**src/rtl/gemm_pkg.sv**
```systemverilog
// Shared definitions for the GEMM processing elements: mode encodings, FSM states,
// default widths and the saturating/wrapping add used by the MAC datapaths.
package gemm_pkg;

  localparam int unsigned DefDataWidth = 8;
  localparam int unsigned DefAccWidth  = 32;
  // Widest accumulator the shared adder supports; sums are formed one bit wider.
  localparam int unsigned MaxAccWidth  = 64;

  localparam logic PE_MODE_OS = 1'b0;
  localparam logic PE_MODE_WS = 1'b1;

  typedef enum logic [1:0] {
    StIdle  = 2'd0,
    StOsRun = 2'd1,
    StWsRun = 2'd2
  } pe_state_e;

  typedef struct packed {
    logic                   ovf;
    logic [MaxAccWidth-1:0] val;
  } sat_res_t;

  // Fits an exact sum into a signed field of 'width' bits: clamp or keep the low bits.
  function automatic sat_res_t sat_add(input logic signed [MaxAccWidth:0] sum,
                                       input int unsigned width,
                                       input logic saturate);
    logic signed [MaxAccWidth:0] max_v;
    logic signed [MaxAccWidth:0] min_v;
    sat_res_t res;
    max_v   = (65'sd1 <<< (width - 1)) - 65'sd1;
    min_v   = -max_v - 65'sd1;
    res.ovf = (sum > max_v) || (sum < min_v);
    res.val = sum[MaxAccWidth-1:0];
    if (saturate && res.ovf) begin
      res.val = (sum > max_v) ? max_v[MaxAccWidth-1:0] : min_v[MaxAccWidth-1:0];
    end
    return res;
  endfunction

endpackage

```
**src/rtl/pe_sat_mac.sv**
```systemverilog
// Combinational signed multiply-add: addend + (use_prod ? a*b : 0), saturated or
// wrapped to ACC_WIDTH with an overflow indication.
module pe_sat_mac
  import gemm_pkg::*;
#(
  parameter int unsigned DATA_WIDTH = DefDataWidth,
  parameter int unsigned ACC_WIDTH  = DefAccWidth,
  parameter bit          SATURATE   = 1'b1
) (
  input  logic signed [DATA_WIDTH-1:0] a_i,
  input  logic signed [DATA_WIDTH-1:0] b_i,
  input  logic                         use_prod_i,
  input  logic signed [ACC_WIDTH-1:0]  addend_i,
  output logic signed [ACC_WIDTH-1:0]  sum_o,
  output logic                         ovf_o
);

  logic signed [2*DATA_WIDTH-1:0] a_ext;
  logic signed [2*DATA_WIDTH-1:0] b_ext;
  logic signed [2*DATA_WIDTH-1:0] prod;
  logic signed [MaxAccWidth:0]    prod_wide;
  logic signed [MaxAccWidth:0]    sum_wide;
  sat_res_t                       res;
  logic                           unused_hi;

  always_comb begin
    a_ext     = {{DATA_WIDTH{a_i[DATA_WIDTH-1]}}, a_i};
    b_ext     = {{DATA_WIDTH{b_i[DATA_WIDTH-1]}}, b_i};
    prod      = a_ext * b_ext;
    prod_wide = {{(MaxAccWidth + 1 - 2 * DATA_WIDTH){prod[2*DATA_WIDTH-1]}}, prod};
    sum_wide  = {{(MaxAccWidth + 1 - ACC_WIDTH){addend_i[ACC_WIDTH-1]}}, addend_i};
    if (use_prod_i) begin
      sum_wide = sum_wide + prod_wide;
    end
    res   = sat_add(sum_wide, ACC_WIDTH, SATURATE);
    sum_o = res.val[ACC_WIDTH-1:0];
    ovf_o = res.ovf;
  end

  assign unused_hi = ^res.val[MaxAccWidth-1:ACC_WIDTH];

endmodule

```
**src/rtl/pe_mac_cfg.sv**
```systemverilog
// Systolic GEMM PE with output-stationary and weight-stationary dataflows,
// operand forwarding, saturating accumulation and an OS drain chain.
module pe_mac_cfg
  import gemm_pkg::*;
#(
  parameter int unsigned DATA_WIDTH = DefDataWidth,
  parameter int unsigned ACC_WIDTH  = DefAccWidth,
  parameter bit          SATURATE   = 1'b1
) (
  input  logic                         clk,
  input  logic                         reset_n,
  input  logic                         mode,
  input  logic                         start,
  input  logic                         stop,
  input  logic                         clear_acc,
  input  logic                         a_valid_in,
  input  logic signed [DATA_WIDTH-1:0] a_in,
  input  logic signed [DATA_WIDTH-1:0] b_in,
  input  logic                         w_load_in,
  input  logic                         psum_valid_in,
  input  logic signed [ACC_WIDTH-1:0]  psum_in,
  input  logic                         drain_in,
  output logic                         a_valid_out,
  output logic signed [DATA_WIDTH-1:0] a_out,
  output logic signed [DATA_WIDTH-1:0] b_out,
  output logic                         w_load_out,
  output logic                         drain_out,
  output logic                         psum_valid_out,
  output logic signed [ACC_WIDTH-1:0]  psum_out,
  output logic                         ovf_sticky,
  output logic                         busy
);

  pe_state_e                    state_q, state_d;
  logic signed [ACC_WIDTH-1:0]  acc_q, acc_d;
  logic signed [ACC_WIDTH-1:0]  psum_q, psum_d;
  logic signed [DATA_WIDTH-1:0] weight_q, weight_d;
  logic signed [DATA_WIDTH-1:0] a_q, b_q;
  logic                         ovf_q, ovf_d;
  logic                         psum_vld_q, psum_vld_d;
  logic                         busy_q, av_q, wl_q, drain_q;

  logic                         ws_run;
  logic signed [DATA_WIDTH-1:0] mac_b;
  logic signed [ACC_WIDTH-1:0]  mac_addend;
  logic signed [ACC_WIDTH-1:0]  mac_sum;
  logic                         mac_ovf;

  // One adder serves both dataflows: WS adds to the incoming psum, OS to the local acc.
  assign ws_run     = (state_q == StWsRun);
  assign mac_b      = ws_run ? weight_q : b_in;
  assign mac_addend = ws_run ? psum_in : acc_q;

  pe_sat_mac #(
    .DATA_WIDTH(DATA_WIDTH),
    .ACC_WIDTH (ACC_WIDTH),
    .SATURATE  (SATURATE)
  ) u_mac (
    .a_i       (a_in),
    .b_i       (mac_b),
    .use_prod_i(a_valid_in),
    .addend_i  (mac_addend),
    .sum_o     (mac_sum),
    .ovf_o     (mac_ovf)
  );

  always_comb begin
    state_d    = state_q;
    acc_d      = acc_q;
    weight_d   = weight_q;
    ovf_d      = ovf_q;
    psum_d     = psum_q;
    psum_vld_d = 1'b0;
    unique case (state_q)
      StIdle: begin
        if (start) begin
          state_d = (mode == PE_MODE_WS) ? StWsRun : StOsRun;
        end
      end
      StOsRun: begin
        if (drain_in) begin
          // Local drain owns the chain this cycle; a colliding upstream value is lost.
          psum_d     = mac_sum;
          psum_vld_d = 1'b1;
          acc_d      = '0;
          ovf_d      = ovf_q | mac_ovf | psum_valid_in;
        end else begin
          psum_d     = psum_in;
          psum_vld_d = psum_valid_in;
          if (a_valid_in) begin
            acc_d = mac_sum;
            ovf_d = ovf_q | mac_ovf;
          end
        end
        if (stop) begin
          state_d = StIdle;
        end
      end
      StWsRun: begin
        psum_d     = mac_sum;
        psum_vld_d = psum_valid_in | a_valid_in;
        ovf_d      = ovf_q | mac_ovf;
        if (w_load_in) begin
          weight_d = b_in;
        end
        if (stop) begin
          state_d = StIdle;
        end
      end
      default: state_d = StIdle;
    endcase
    if (clear_acc) begin
      acc_d = '0;
      ovf_d = 1'b0;
    end
  end

  always_ff @(posedge clk or negedge reset_n) begin
    if (!reset_n) begin
      state_q    <= StIdle;
      acc_q      <= '0;
      psum_q     <= '0;
      weight_q   <= '0;
      ovf_q      <= 1'b0;
      psum_vld_q <= 1'b0;
      busy_q     <= 1'b0;
      av_q       <= 1'b0;
      a_q        <= '0;
      b_q        <= '0;
      wl_q       <= 1'b0;
      drain_q    <= 1'b0;
    end else begin
      state_q    <= state_d;
      acc_q      <= acc_d;
      psum_q     <= psum_d;
      weight_q   <= weight_d;
      ovf_q      <= ovf_d;
      psum_vld_q <= psum_vld_d;
      busy_q     <= (state_d != StIdle);
      av_q       <= a_valid_in;
      a_q        <= a_in;
      b_q        <= b_in;
      wl_q       <= w_load_in;
      drain_q    <= drain_in;
    end
  end

  assign a_valid_out    = av_q;
  assign a_out          = a_q;
  assign b_out          = b_q;
  assign w_load_out     = wl_q;
  assign drain_out      = drain_q;
  assign psum_valid_out = psum_vld_q;
  assign psum_out       = psum_q;
  assign ovf_sticky     = ovf_q;
  assign busy           = busy_q;

endmodule
```
**config.mk**
```make
export PLATFORM = ihp-sg13g2
export DESIGN_NAME = pe_mac_cfg
export DESIGN_NICKNAME = d
export VERILOG_FILES = /design/src/rtl/gemm_pkg.sv /design/src/rtl/pe_sat_mac.sv /design/src/rtl/pe_mac_cfg.sv
export SDC_FILE = /design/constraint.sdc
export NUM_CORES = 1
export LEC_CHECK = 0
export BUFFER_PORTS_ARGS = -buffer_cell sg13g2_buf_2
export CORE_MARGIN = 20
export CORE_UTILIZATION = 65
export CTS_CLUSTER_DIAMETER = 200
export DETAILED_ROUTE_END_ITERATION = 8
export PLACE_DENSITY = 0.82
export SYNTH_ARGS = -nofsm -noshare
export SYNTH_HDL_FRONTEND = slang
export SYNTH_SLANG_ARGS = --single-unit
```
**constraint.sdc**
```tcl
create_clock -name clk -period 7.65 [get_ports clk]
set_input_delay 2.295 -clock clk [delete_from_list [all_inputs] [get_ports clk]]
set_output_delay 2.295 -clock clk [all_outputs]
set_load 0.02 [all_outputs]
```
==> key figures, run 1 <==
Worst setup path
  – Crit. End Element: register
  – WS Path Type: in2reg
  – R2r endpoint: psum_out[1]
  – Reg2reg start: state_q[1]
  – Reg2Reg Depth: 29
  – Data arrival, critical path: 7.05 ns
  – CP required: 7.82 ns
  – R2R Setup Slk: 1.88 ns
  – Worst Path Max Fanout: 8
  – CP Launch Type: input port

Floorplan
  – Starting density of the core: 66.35%
  – Ports: 112
  – # rows: 52
  – Tapcell Cnt: 0
  – DIE HEIGHT: 240.2 um
  – Die outline area: 0.05768 sq mm
  – Die width: 240.2 um
  – Core area: 0.03925 sq mm

Timing
  – Endpoints failing setup: 0
  – Clock Skew: 0.01428 ns
  – Fin crit share: 89.91%
  – Worst-margin pin slew: 0.5132 ns
  – Max Freq: 0.1454 GHz
  – Final Hold Viols: 0
  – Slew Viols, Final: 0
  – TNS Setup: 0 ns
  – Relative slew margins: 79.53%
  – Pins over their fanout limit: 1
  – Fin crit period: 6.878 ns
  – RSZ-0062 raised after global routing: no

Drt
  – Metal2 wire length: 29100 um
  – Wire per inst: 28.48 um
  – Initial DRC Count: 1304
  – DR pass1 iterations: 5
  – Remaining antenna violation count after routing: 0
  – Vias: 15480
  – DR WL Metal4: 5581 um
  – Detailed-route DRC error count: 0
  – Vias per cell: 7.062
  – Routed Metal3 length: 27600 um
  – Top sig layer: Metal5
  – WL final: 62420 um

GRT
  – Global-route wire length before repair: 96290 um
  – Antenna violations before repair: 0
  – GRT Total Usage: 13.99%
  – GRT overflow: 0
  – Largest net degree at the start of global routing: 17
  – Vias in the first global route: 14530

Synthesis
  – Share of the synthesized area in the top cell type: 18.06%
  – Area leader, netlist: dfrbpq_1
  – Most frequent cell after synthesis: nand2_1
  – Avg Cell Area, Syn: 11.92 sq um
  – Post-synthesis sequential area ratio: 18.06%
  – Synth warn: 1
  – Distinct cells, synth: 40
  – Synth top area cells: dfrbpq_1 18%, xnor2_1 8.5%, mux2_1 8.5%, o21ai_1 7.5%, nand2_1 7.4%
  – Mapped Cells: 2185
  – Top FF cell, synth: dfrbpq_1
  – Synth Cell Area: 0.02604 sq mm
  – Mapped Nets: 2243
  – Synth top cells by count: 264 x nand2_1, 215 x o21ai_1, 163 x a21oi_1, 163 x buf_1, 153 x xnor2_1
  – Flops & latches, synth: 96

Place
  – Dpl cells: 2175
  – Port Buf Inserts: 111
  – Detailed placement HPWL: 51550 um
  – GP Congestion: 0.5622

Run
  – Max-Cap Viols: 0

Pwr
  – Design Power: 4.747 mW
  – Worst IR Drop VDD: 3.877 mV
  – Leakage: 943.2 nW
  – Pwr dens: 180.8 mW/mm^2

Clock network
  – Root Driver: buf_8
  – Reg clk slew, reported paths: 0.03 ns
  – # clock sinks: 96
  – Clk buf depth: 2
  – CTS Buf Count: 17
  – Number of gates resized after cts: 0
  – CTS H-tree lvls: 4
  – # Post-CTS Setup Buffers: 0
  – Later-pin clock latency in the skew report: 0.31 ns
  – CTS hold repair buffers: 0
  – TritonCTS clock tree: built

Hold path
  – Hold depth: 2
  – Min-delay src: psum_out[28]
  – Hold WC Path Type: reg2reg
  – Hold Path End: psum_out[28]

Layout
  – Share of layout cells above drive strength 1: 6.615%
  – Nets: 2252
  – Non-Filler Instances: 2192
  – N_diodes: 0
  – Area growth, synth to finish: 0.8153%

Run status
  – Status: finished with violations
  – Violated checks: fanout limit
## flip-flops by register name, indices dropped and copies added (netlist names)
name / cells
drain_out: 1
psum_valid_out: 1
a_valid_out: 1
acc_q: 32
ovf_sticky: 1
state_q: 2
b_out: 8
busy: 1
w_load_out: 1
weight_q: 8
psum_out: 32
a_out: 8
## cell type report
type,count,area (sq um)
Timing Repair Buffer,264,2117
Fill cell,2098,12990
Inverter,86,468.1
Clock buffer,17,749.3
Sequential cell,96,4703
Multi-Input combinational cell,1729,18220
## routing by layer
| layer | global-route usage [%] | vias up |
|---|---|---|
| Metal2 | 34.51 | 7158 |
| Metal3 | 22.01 | 863 |
| Metal4 | 0.7899 | 8 |
| Metal1 | - | 7451 |
| Metal5 | 0.07162 | - |
## through the flow
| stage | setup WS [ns] | util (%) | hold WS [ns] | instance area, sq um |
|---|---|---|---|---|
| final | 0.7718 | 66.89 | 0.2846 | 26250 |
| after global routing | 0.4273 | 66.89 | 0.3033 | 26250 |
| after CTS | 0.8942 | 66.89 | 0.2848 | 26250 |
| after detailed placement | 0.5771 | 64.98 | 0.2762 | 25510 |
| after global placement | 0.8586 | 64.98 | 0.2711 | 25510 |
| after floorplan | 1.885 | - | 0.2605 | 26040 |
## cell usage in the layout, fill, tap and decap left out, types with 83 or more instances in the layout
| cell type | n |
|---|---|
| inv_1 | 86 |
| a21oi_1 | 163 |
| a22oi_1 | 83 |
| nor2_1 | 150 |
| buf_1 | 153 |
| dfrbpq_1 | 96 |
| buf_2 | 111 |
| nand2_1 | 264 |
| and2_1 | 95 |
| o21ai_1 | 215 |
| mux2_1 | 122 |
| xnor2_1 | 153 |
## critical path: stages
cell	delay (ns)
buf_2	0.09
buf_1	0.14
mux2_1	0.14
buf_1	0.18
a21o_1	0.25
mux2_1	0.33
nor3_1	0.14
nor3_1	0.24
o21ai_1	0.11
a221oi_1	0.37
xor2_1	0.27
nor2_1	0.13
or2_1	0.17
a21oi_1	0.10
nand2b_1	0.07
a221oi_1	0.14
o21ai_1	0.22
a21o_1	0.16
a221oi_1	0.37
buf_1	0.23
nand2b_2	0.17
nor2_2	0.07
buf_1	0.20
a221oi_1	0.27
nand2_1	0.11
a22oi_1	0.08
## where the power goes
| group | internal, mW | total [mW] | switching (mW) |
|---|---|---|---|
| registers | 0.853 | 0.916 | 0.0630 |
| logic | 1.25 | 3.35 | 2.10 |
| clock network | 0.313 | 0.479 | 0.165 |
## how the worst max path moves through the flow
stage | start | to | slack (ns) | cells past startpoint
after floorplan | b_in[1] | psum_out[0] | 1.88 | 30
after global routing | b_in[3] | psum_out[1] | 0.43 | 26
after CTS | b_in[3] | psum_out[1] | 0.89 | 26
after global placement | b_in[3] | psum_out[1] | 0.86 | 26
after detailed placement | b_in[3] | psum_out[1] | 0.58 | 26
final | b_in[3] | psum_out[1] | 0.77 | 26
## logic make-up (layout without fill, tap and decap cells)
kind of cell | count (synthesis) | in the layout | synth area share, %
AO/OA/AOI/OAI | 568 | 568 | 22.13
XOR/XNOR | 222 | 222 | 12.38
buffers and inverters | 360 | 367 | 11.99
flip-flops | 96 | 96 | 18.06
multiplexers | 124 | 124 | 8.654
AND/OR/NAND/NOR | 815 | 815 | 26.79
No activity file was read; power rests on OpenSTA's default activity.
==> run 2: changes to the inputs <==
CAP_MARGIN = 40   (was not set)
CORE_UTILIZATION = 64   (was 65)
PLACE_DENSITY = 0.81   (was 0.82)
clock period = 7.85 ns   (was 7.65 ns; I/O delays follow)
==> run 2 against run 1 <==
Against the previous run: the flow still finishes with violations (fanout limit); power decreased by 2.5%; sequential power decreased by 2.7%; register-to-register slack got worse by 0.25 ns; hold slack got worse by 0.0016 ns; via count increased by 0.65%; design area about the same.
==> key figures, run 2 (synthesized netlist as in run 1, its figures left out) <==
Worst setup path
  – Reg2Reg Depth: 29 (unchanged)
  – Reg2reg start: state_q[1]
  – R2r endpoint: acc_q[17]
  – WS Path Type: in2reg
  – Most frequent CP cell: buf_1
  – CP required: 8.01 ns (+0.19 ns)
  – CP peak stage delay: 0.50 ns (+0.13 ns)
  – Crit. End Element: register
  – R2R Setup Slk: 1.63 ns (-0.25 ns)
  – CP Launch Type: input port
  – Data arrival, critical path: 7.39 ns (+0.34 ns)
  – Crit-path slowest cell: o21ai_1
  – Worst Path Max Fanout: 8 (unchanged)

Drt
  – Detailed-route DRC error count: 0 (unchanged)
  – Metal2 wire length: 28920 um (-0.60%)
  – DR pass1 iterations: 5 (unchanged)
  – Initial DRC Count: 1402 (+7.5%)
  – Vias: 15580 (+0.65%)
  – WL final: 62100 um (-0.52%)
  – DR WL Metal4: 5128 um (-8.1%)
  – Remaining antenna violation count after routing: 0 (unchanged)
  – Top sig layer: Metal5
  – Wire per inst: 28.32 um (-0.56%)
  – Routed Metal3 length: 27940 um (+1.3%)
  – Vias per cell: 7.105 (+0.61%)

GRT
  – Largest net degree at the start of global routing: 17 (unchanged)
  – Antenna violations before repair: 0 (unchanged)
  – Vias in the first global route: 14600 (+0.52%)
  – GRT overflow: 0 (unchanged)
  – GRT Total Usage: 13.87% (-0.12 points)
  – Global-route wire length before repair: 96840 um (+0.57%)

Pwr
  – Design Power: 4.627 mW (-2.5%)
  – Pwr dens: 176.2 mW/mm^2 (-2.6%)
  – Worst IR Drop VDD: 3.941 mV (+1.6%)
  – Leakage: 952.4 nW (+0.98%)

Place
  – Port Buf Inserts: 111 (unchanged)
  – Detailed placement HPWL: 51090 um (-0.88%)
  – GP Congestion: 0.5622 (unchanged)
  – Dpl cell area: 0.02551 sq mm (about the same)

Layout
  – Commonest cells after routing, fill and taps aside: 264 x nand2_1, 215 x o21ai_1, 163 x a21oi_1, 154 x buf_1, 153 x xnor2_1
  – Share of layout cells above drive strength 1: 6.612% (about the same)
  – FF+latch area: 0.004703 sq mm (unchanged)
  – N_diodes: 0 (unchanged)
  – Fill count: 2145 (+2.2%)
  – Nets: 2253 (+0.044%)
  – Commonest non-fill, non-tap cell in the layout: nand2_1
  – Finished Cell Area: 0.02626 sq mm (about the same)
  – Area growth, synth to finish: 0.8429% (about the same)
  – Multi-input gate area: 0.01822 sq mm (unchanged)
  – Final core occ: 66.43% (-0.46 points)

Clock network
  – # Post-CTS Setup Buffers: 0 (unchanged)
  – Clk buf depth: 2 (unchanged)
  – # clock sinks: 96 (unchanged)
  – Reg clk slew, reported paths: 0.03 ns (about the same)
  – Later-pin clock latency in the skew report: 0.30 ns (about the same)
  – Number of gates resized after cts: 0 (unchanged)
  – Root Driver: buf_8
  – CTS H-tree lvls: 4 (unchanged)
  – CTS hold repair buffers: 0 (unchanged)
  – CTS Buf Count: 17 (unchanged)
  – TritonCTS clock tree: built

Timing
  – Fin crit share: 92.14%
  – Fin crit period: 7.233 ns
  – Relative slew margins: 76.87% (-2.7 points)
  – Endpoints failing setup: 0 (unchanged)
  – Slew Viols, Final: 0 (unchanged)
  – Max Freq: 0.1383 GHz
  – Final Hold Viols: 0 (unchanged)
  – Clock Skew: 0.01198 ns (-0.002294 ns)
  – Worst-margin pin slew: 0.5799 ns (+0.06663 ns)
  – TNS Setup: 0 ns (unchanged)
  – Pins over their fanout limit: 1 (unchanged)
  – RSZ-0062 raised after global routing: no

Run status
  – Violated checks: fanout limit
  – Status: finished with violations

Floorplan
  – Core area: 0.03953 sq mm (+0.72%)
  – Die outline area: 0.05843 sq mm (+1.3%)
  – Starting density of the core: 65.88% (-0.48 points)
  – Ports: 112 (unchanged)
  – DIE HEIGHT: 241.7 um (+0.65%)
  – Tapcell Cnt: 0 (unchanged)
  – # rows: 52 (unchanged)
  – Die width: 241.7 um (+0.65%)

Hold path
  – Min-delay src: psum_out[19]
  – Hold depth: 2 (unchanged)
  – Hold Path End: psum_out[19]
  – Hold WC Path Type: reg2reg

Run
  – Max-Cap Viols: 0 (unchanged)
run 2: cell count changes in the layout (fill, tap and decap cells not counted):
cell,change
buf_1,+1
run 2: layer usage:
layer	up-vias	global-route usage, %
Metal1	7447	-
Metal2	7239	34.04
Metal3	866	22.12
Metal4	29	0.6661
Metal5	-	0
run 2: stage by stage:
stage | cells | hold WS, ns | setup WS (ns)
after floorplan | 2185 | 0.2605 | 2.025
after global placement | 2176 | 0.2720 | 0.7072
after global routing | 2193 | 0.3001 | 0.2617
final | 2193 | 0.2830 | 0.6173
after detailed placement | 2176 | 0.2776 | 0.5284
after CTS | 2193 | 0.2864 | 0.8371
run 2: worst max-delay path, delay by kind of cell:
| family | cells | cell delay (ns) |
|---|---|---|
| buffers and inverters | 7 | 1.03 |
| and+or+nand+nor | 8 | 1.15 |
| AOI/OAI and AO/OA | 9 | 1.85 |
| xor gates and xnor gates | 4 | 0.85 |
| muxes | 1 | 0.16 |
run 2: cell type report:
type / instances / share of cell area (%)
inverter: 86 / 1.783
sequential: 96 / 17.91
clock buffer: 17 / 2.853
timing repair buffer: 265 / 8.090
multi-input combinational: 1729 / 69.37
run 2: worst max path at each step:
stage,startpoint,end,slack [ns]
global route,b_in[0],acc_q[17],0.26
CTS,b_in[0],acc_q[17],0.84
finish,a_in[6],acc_q[17],0.62
global placement,b_in[0],acc_q[30],0.71
detailed placement,b_in[0],acc_q[27],0.53
floorplan,b_in[1],psum_out[0],2.02
run 2: power by group:
group | total [mW] | internal [mW] | switching (mW)
Clock | 0.470 | 0.305 | 0.164
Sequential | 0.891 | 0.831 | 0.0599
Combinational | 3.27 | 1.21 | 2.05
Total | 4.63 | 2.35 | 2.27
==> run 3: changes to the inputs <==
MAX_ROUTING_LAYER = Metal4   (was not set)
PLACE_DENSITY = not set   (was 0.81)
PLACE_DENSITY_LB_ADDON = 0.2   (was not set)
==> run 3 against run 2 <==
Against the previous run: the flow still finishes with violations (fanout limit); hold slack better by 0.0029 ns; non-clock buffer count is 3 lower; sequential power hardly changed; setup slack worse by 0.018 ns; flip-flop and latch count stayed put; largest cell class unchanged; combinational power hardly changed; design area hardly changed; count of clock-buffer cells in the layout stayed put; clock skew is 0.0010 ns lower; utilization is 0.055 points lower; global-route usage is 5.3 points higher.
==> key figures, run 3 (synthesized netlist as in run 1, its figures left out) <==
Clock network
  – CTS H-tree lvls: 4 (unchanged)
  – # clock sinks: 96 (unchanged)
  – Reg clk slew, reported paths: 0.03 ns (about the same)
  – TritonCTS clock tree: built
  – Later-pin clock latency in the skew report: 0.30 ns (about the same)
  – # Post-CTS Setup Buffers: 0 (unchanged)
  – Root Driver: buf_8
  – Clk buf depth: 2 (unchanged)
  – CTS hold repair buffers: 0 (unchanged)
  – CTS Buf Count: 17 (unchanged)
  – Number of gates resized after cts: 0 (unchanged)

Worst setup path
  – Bufs and invs on worst path: 4 (-3)
  – CP Launch Type: input port
  – CP required: 8.01 ns (about the same)
  – WS Path Type: in2reg
  – Crit. End Element: register
  – R2r endpoint: acc_q[17]
  – Most frequent CP cell: o21ai_1
  – CP peak stage delay: 0.45 ns (-0.05 ns)
  – R2R Setup Slk: 1.67 ns (+0.04 ns)
  – Reg2Reg Depth: 29 (unchanged)
  – Reg2reg start: state_q[0]
  – Largest delay share family, worst path: compound AO/OA/AOI/OAI gates
  – Worst Path Max Fanout: 8 (unchanged)
  – Crit-path slowest cell: o21ai_1
  – Data arrival, critical path: 7.41 ns (+0.02 ns)

Place
  – GP Congestion: 0.7376 (+31%)
  – Detailed placement HPWL: 51220 um (+0.26%)
  – Port Buf Inserts: 111 (unchanged)

Floorplan
  – Core area: 0.03953 sq mm (unchanged)
  – Ports: 112 (unchanged)
  – DIE HEIGHT: 241.7 um (unchanged)
  – Die width: 241.7 um (unchanged)
  – # rows: 52 (unchanged)
  – Starting density of the core: 65.88% (unchanged)
  – Tapcell Cnt: 0 (unchanged)
  – Die outline area: 0.05843 sq mm (unchanged)

Drt
  – WL final: 62270 um (+0.27%)
  – Vias: 15270 (-2.0%)
  – Vias per cell: 6.970 (-1.9%)
  – Initial DRC Count: 1374 (-2.0%)
  – Wire per inst: 28.43 um (+0.41%)
  – Remaining antenna violation count after routing: 0 (unchanged)
  – DR pass1 iterations: 5 (unchanged)
  – Detailed-route DRC error count: 0 (unchanged)

Pwr
  – Pwr dens: 175.6 mW/mm^2 (-0.34%)
  – Worst IR Drop VDD: 7.132 mV (+81%)
  – Design Power: 4.607 mW (-0.43%)
  – Leakage: 962.8 nW (+1.1%)

Layout
  – N_diodes: 0 (unchanged)
  – Commonest cells after routing, fill and taps aside: 264 x nand2_1, 215 x o21ai_1, 163 x a21oi_1, 153 x xnor2_1, 151 x buf_1
  – Commonest non-fill, non-tap cell in the layout: nand2_1
  – Fill count: 2115 (-1.4%)
  – Share of layout cells above drive strength 1: 6.621% (+0.0091 points)
  – Nets: 2250 (-0.13%)
  – Area growth, synth to finish: 0.7596% (about the same)

GRT
  – Largest net degree at the start of global routing: 17 (unchanged)
  – Vias in the first global route: 14630 (+0.20%)
  – GRT overflow: 0 (unchanged)
  – Antenna violations before repair: 0 (unchanged)
  – Global-route wire length before repair: 96750 um (about the same)
  – GRT Total Usage: 19.21% (+5.3 points)

Timing
  – Fin crit share: 92.36% (+0.23 points)
  – Slew Viols, Final: 0 (unchanged)
  – Pins over their fanout limit: 1 (unchanged)
  – Clock Skew: 0.01095 ns (-0.001029 ns)
  – Fin crit period: 7.251 ns (+0.01784 ns)
  – RSZ-0062 raised after global routing: no
  – Relative slew margins: 76.19% (-0.68 points)
  – Max Freq: 0.1379 GHz (-0.25%)
  – Final Hold Viols: 0 (unchanged)
  – Worst-margin pin slew: 0.5970 ns (+0.01713 ns)
  – Endpoints failing setup: 0 (unchanged)
  – TNS Setup: 0 ns (unchanged)

Hold path
  – Hold depth: 2 (unchanged)
  – Hold Path End: acc_q[27]
  – Hold WC Path Type: reg2reg
  – Min-delay src: acc_q[27]

Run
  – Max-Cap Viols: 0 (unchanged)

Run status
  – Violated checks: fanout limit
  – Status: finished with violations
[run 3: layer usage]
layer / GRT usage, % / wire length, um / up-vias
Metal5: - / 0 / -
Metal4: 1.033 / 4745 / 0
Metal3: 22.20 / 28040 / 786
Metal2: 33.55 / 29490 / 7040
Metal1: - / - / 7439
[run 3: through the flow]
stage | worst slack, ns | util, % | std cells | hold slack, ns | area, sq um
finish | 0.5995 | 66.38 | 2190 | 0.2859 | 26240
global placement | 0.6885 | 64.48 | 2173 | 0.2712 | 25490
CTS | 0.8098 | 66.38 | 2190 | 0.2843 | 26240
global route | 0.2525 | 66.38 | 2190 | 0.3004 | 26240
detailed placement | 0.5042 | 64.48 | 2173 | 0.2762 | 25490
floorplan | 2.025 | - | 2185 | 0.2605 | 26040
[run 3: layout make-up]
cell class                 instances  area (sq um)  area share, %
timing repair buffer             262          2103          8.014
multi-input combinational       1729         18220          69.42
sequential                        96          4703          17.92
clock buffer                      17         749.3          2.856
inverter                          86         468.1          1.784
[run 3: worst reg2reg max path: cells and delay by family (launching register included)]
| kind | cells | stage delay (ns) |
|---|---|---|
| flops | 1 | 0.26 |
| compound gates | 10 | 2.04 |
| simple gates | 7 | 1.25 |
| mux | 2 | 0.53 |
| xor+xnor | 2 | 0.28 |
| buf+inv | 8 | 1.68 |
[run 3: worst max path at each step]
| stage | depth (start not counted) | end | slack (ns) | start |
|---|---|---|---|---|
| floorplan | 30 | psum_out[0] | 2.02 | b_in[1] |
| global placement | 27 | psum_out[21] | 0.69 | b_in[1] |
| detailed placement | 25 | acc_q[17] | 0.50 | b_in[1] |
| CTS | 25 | acc_q[17] | 0.81 | b_in[1] |
| global route | 25 | psum_out[27] | 0.25 | b_in[1] |
| finish | 25 | acc_q[17] | 0.60 | b_in[1] |
[run 3: where the power goes]
part / internal (mW) / switching [mW] / total (mW)
clock network: 0.305 / 0.160 / 0.466
registers: 0.832 / 0.0610 / 0.893
logic: 1.21 / 2.03 / 3.25
total: 2.35 / 2.26 / 4.61
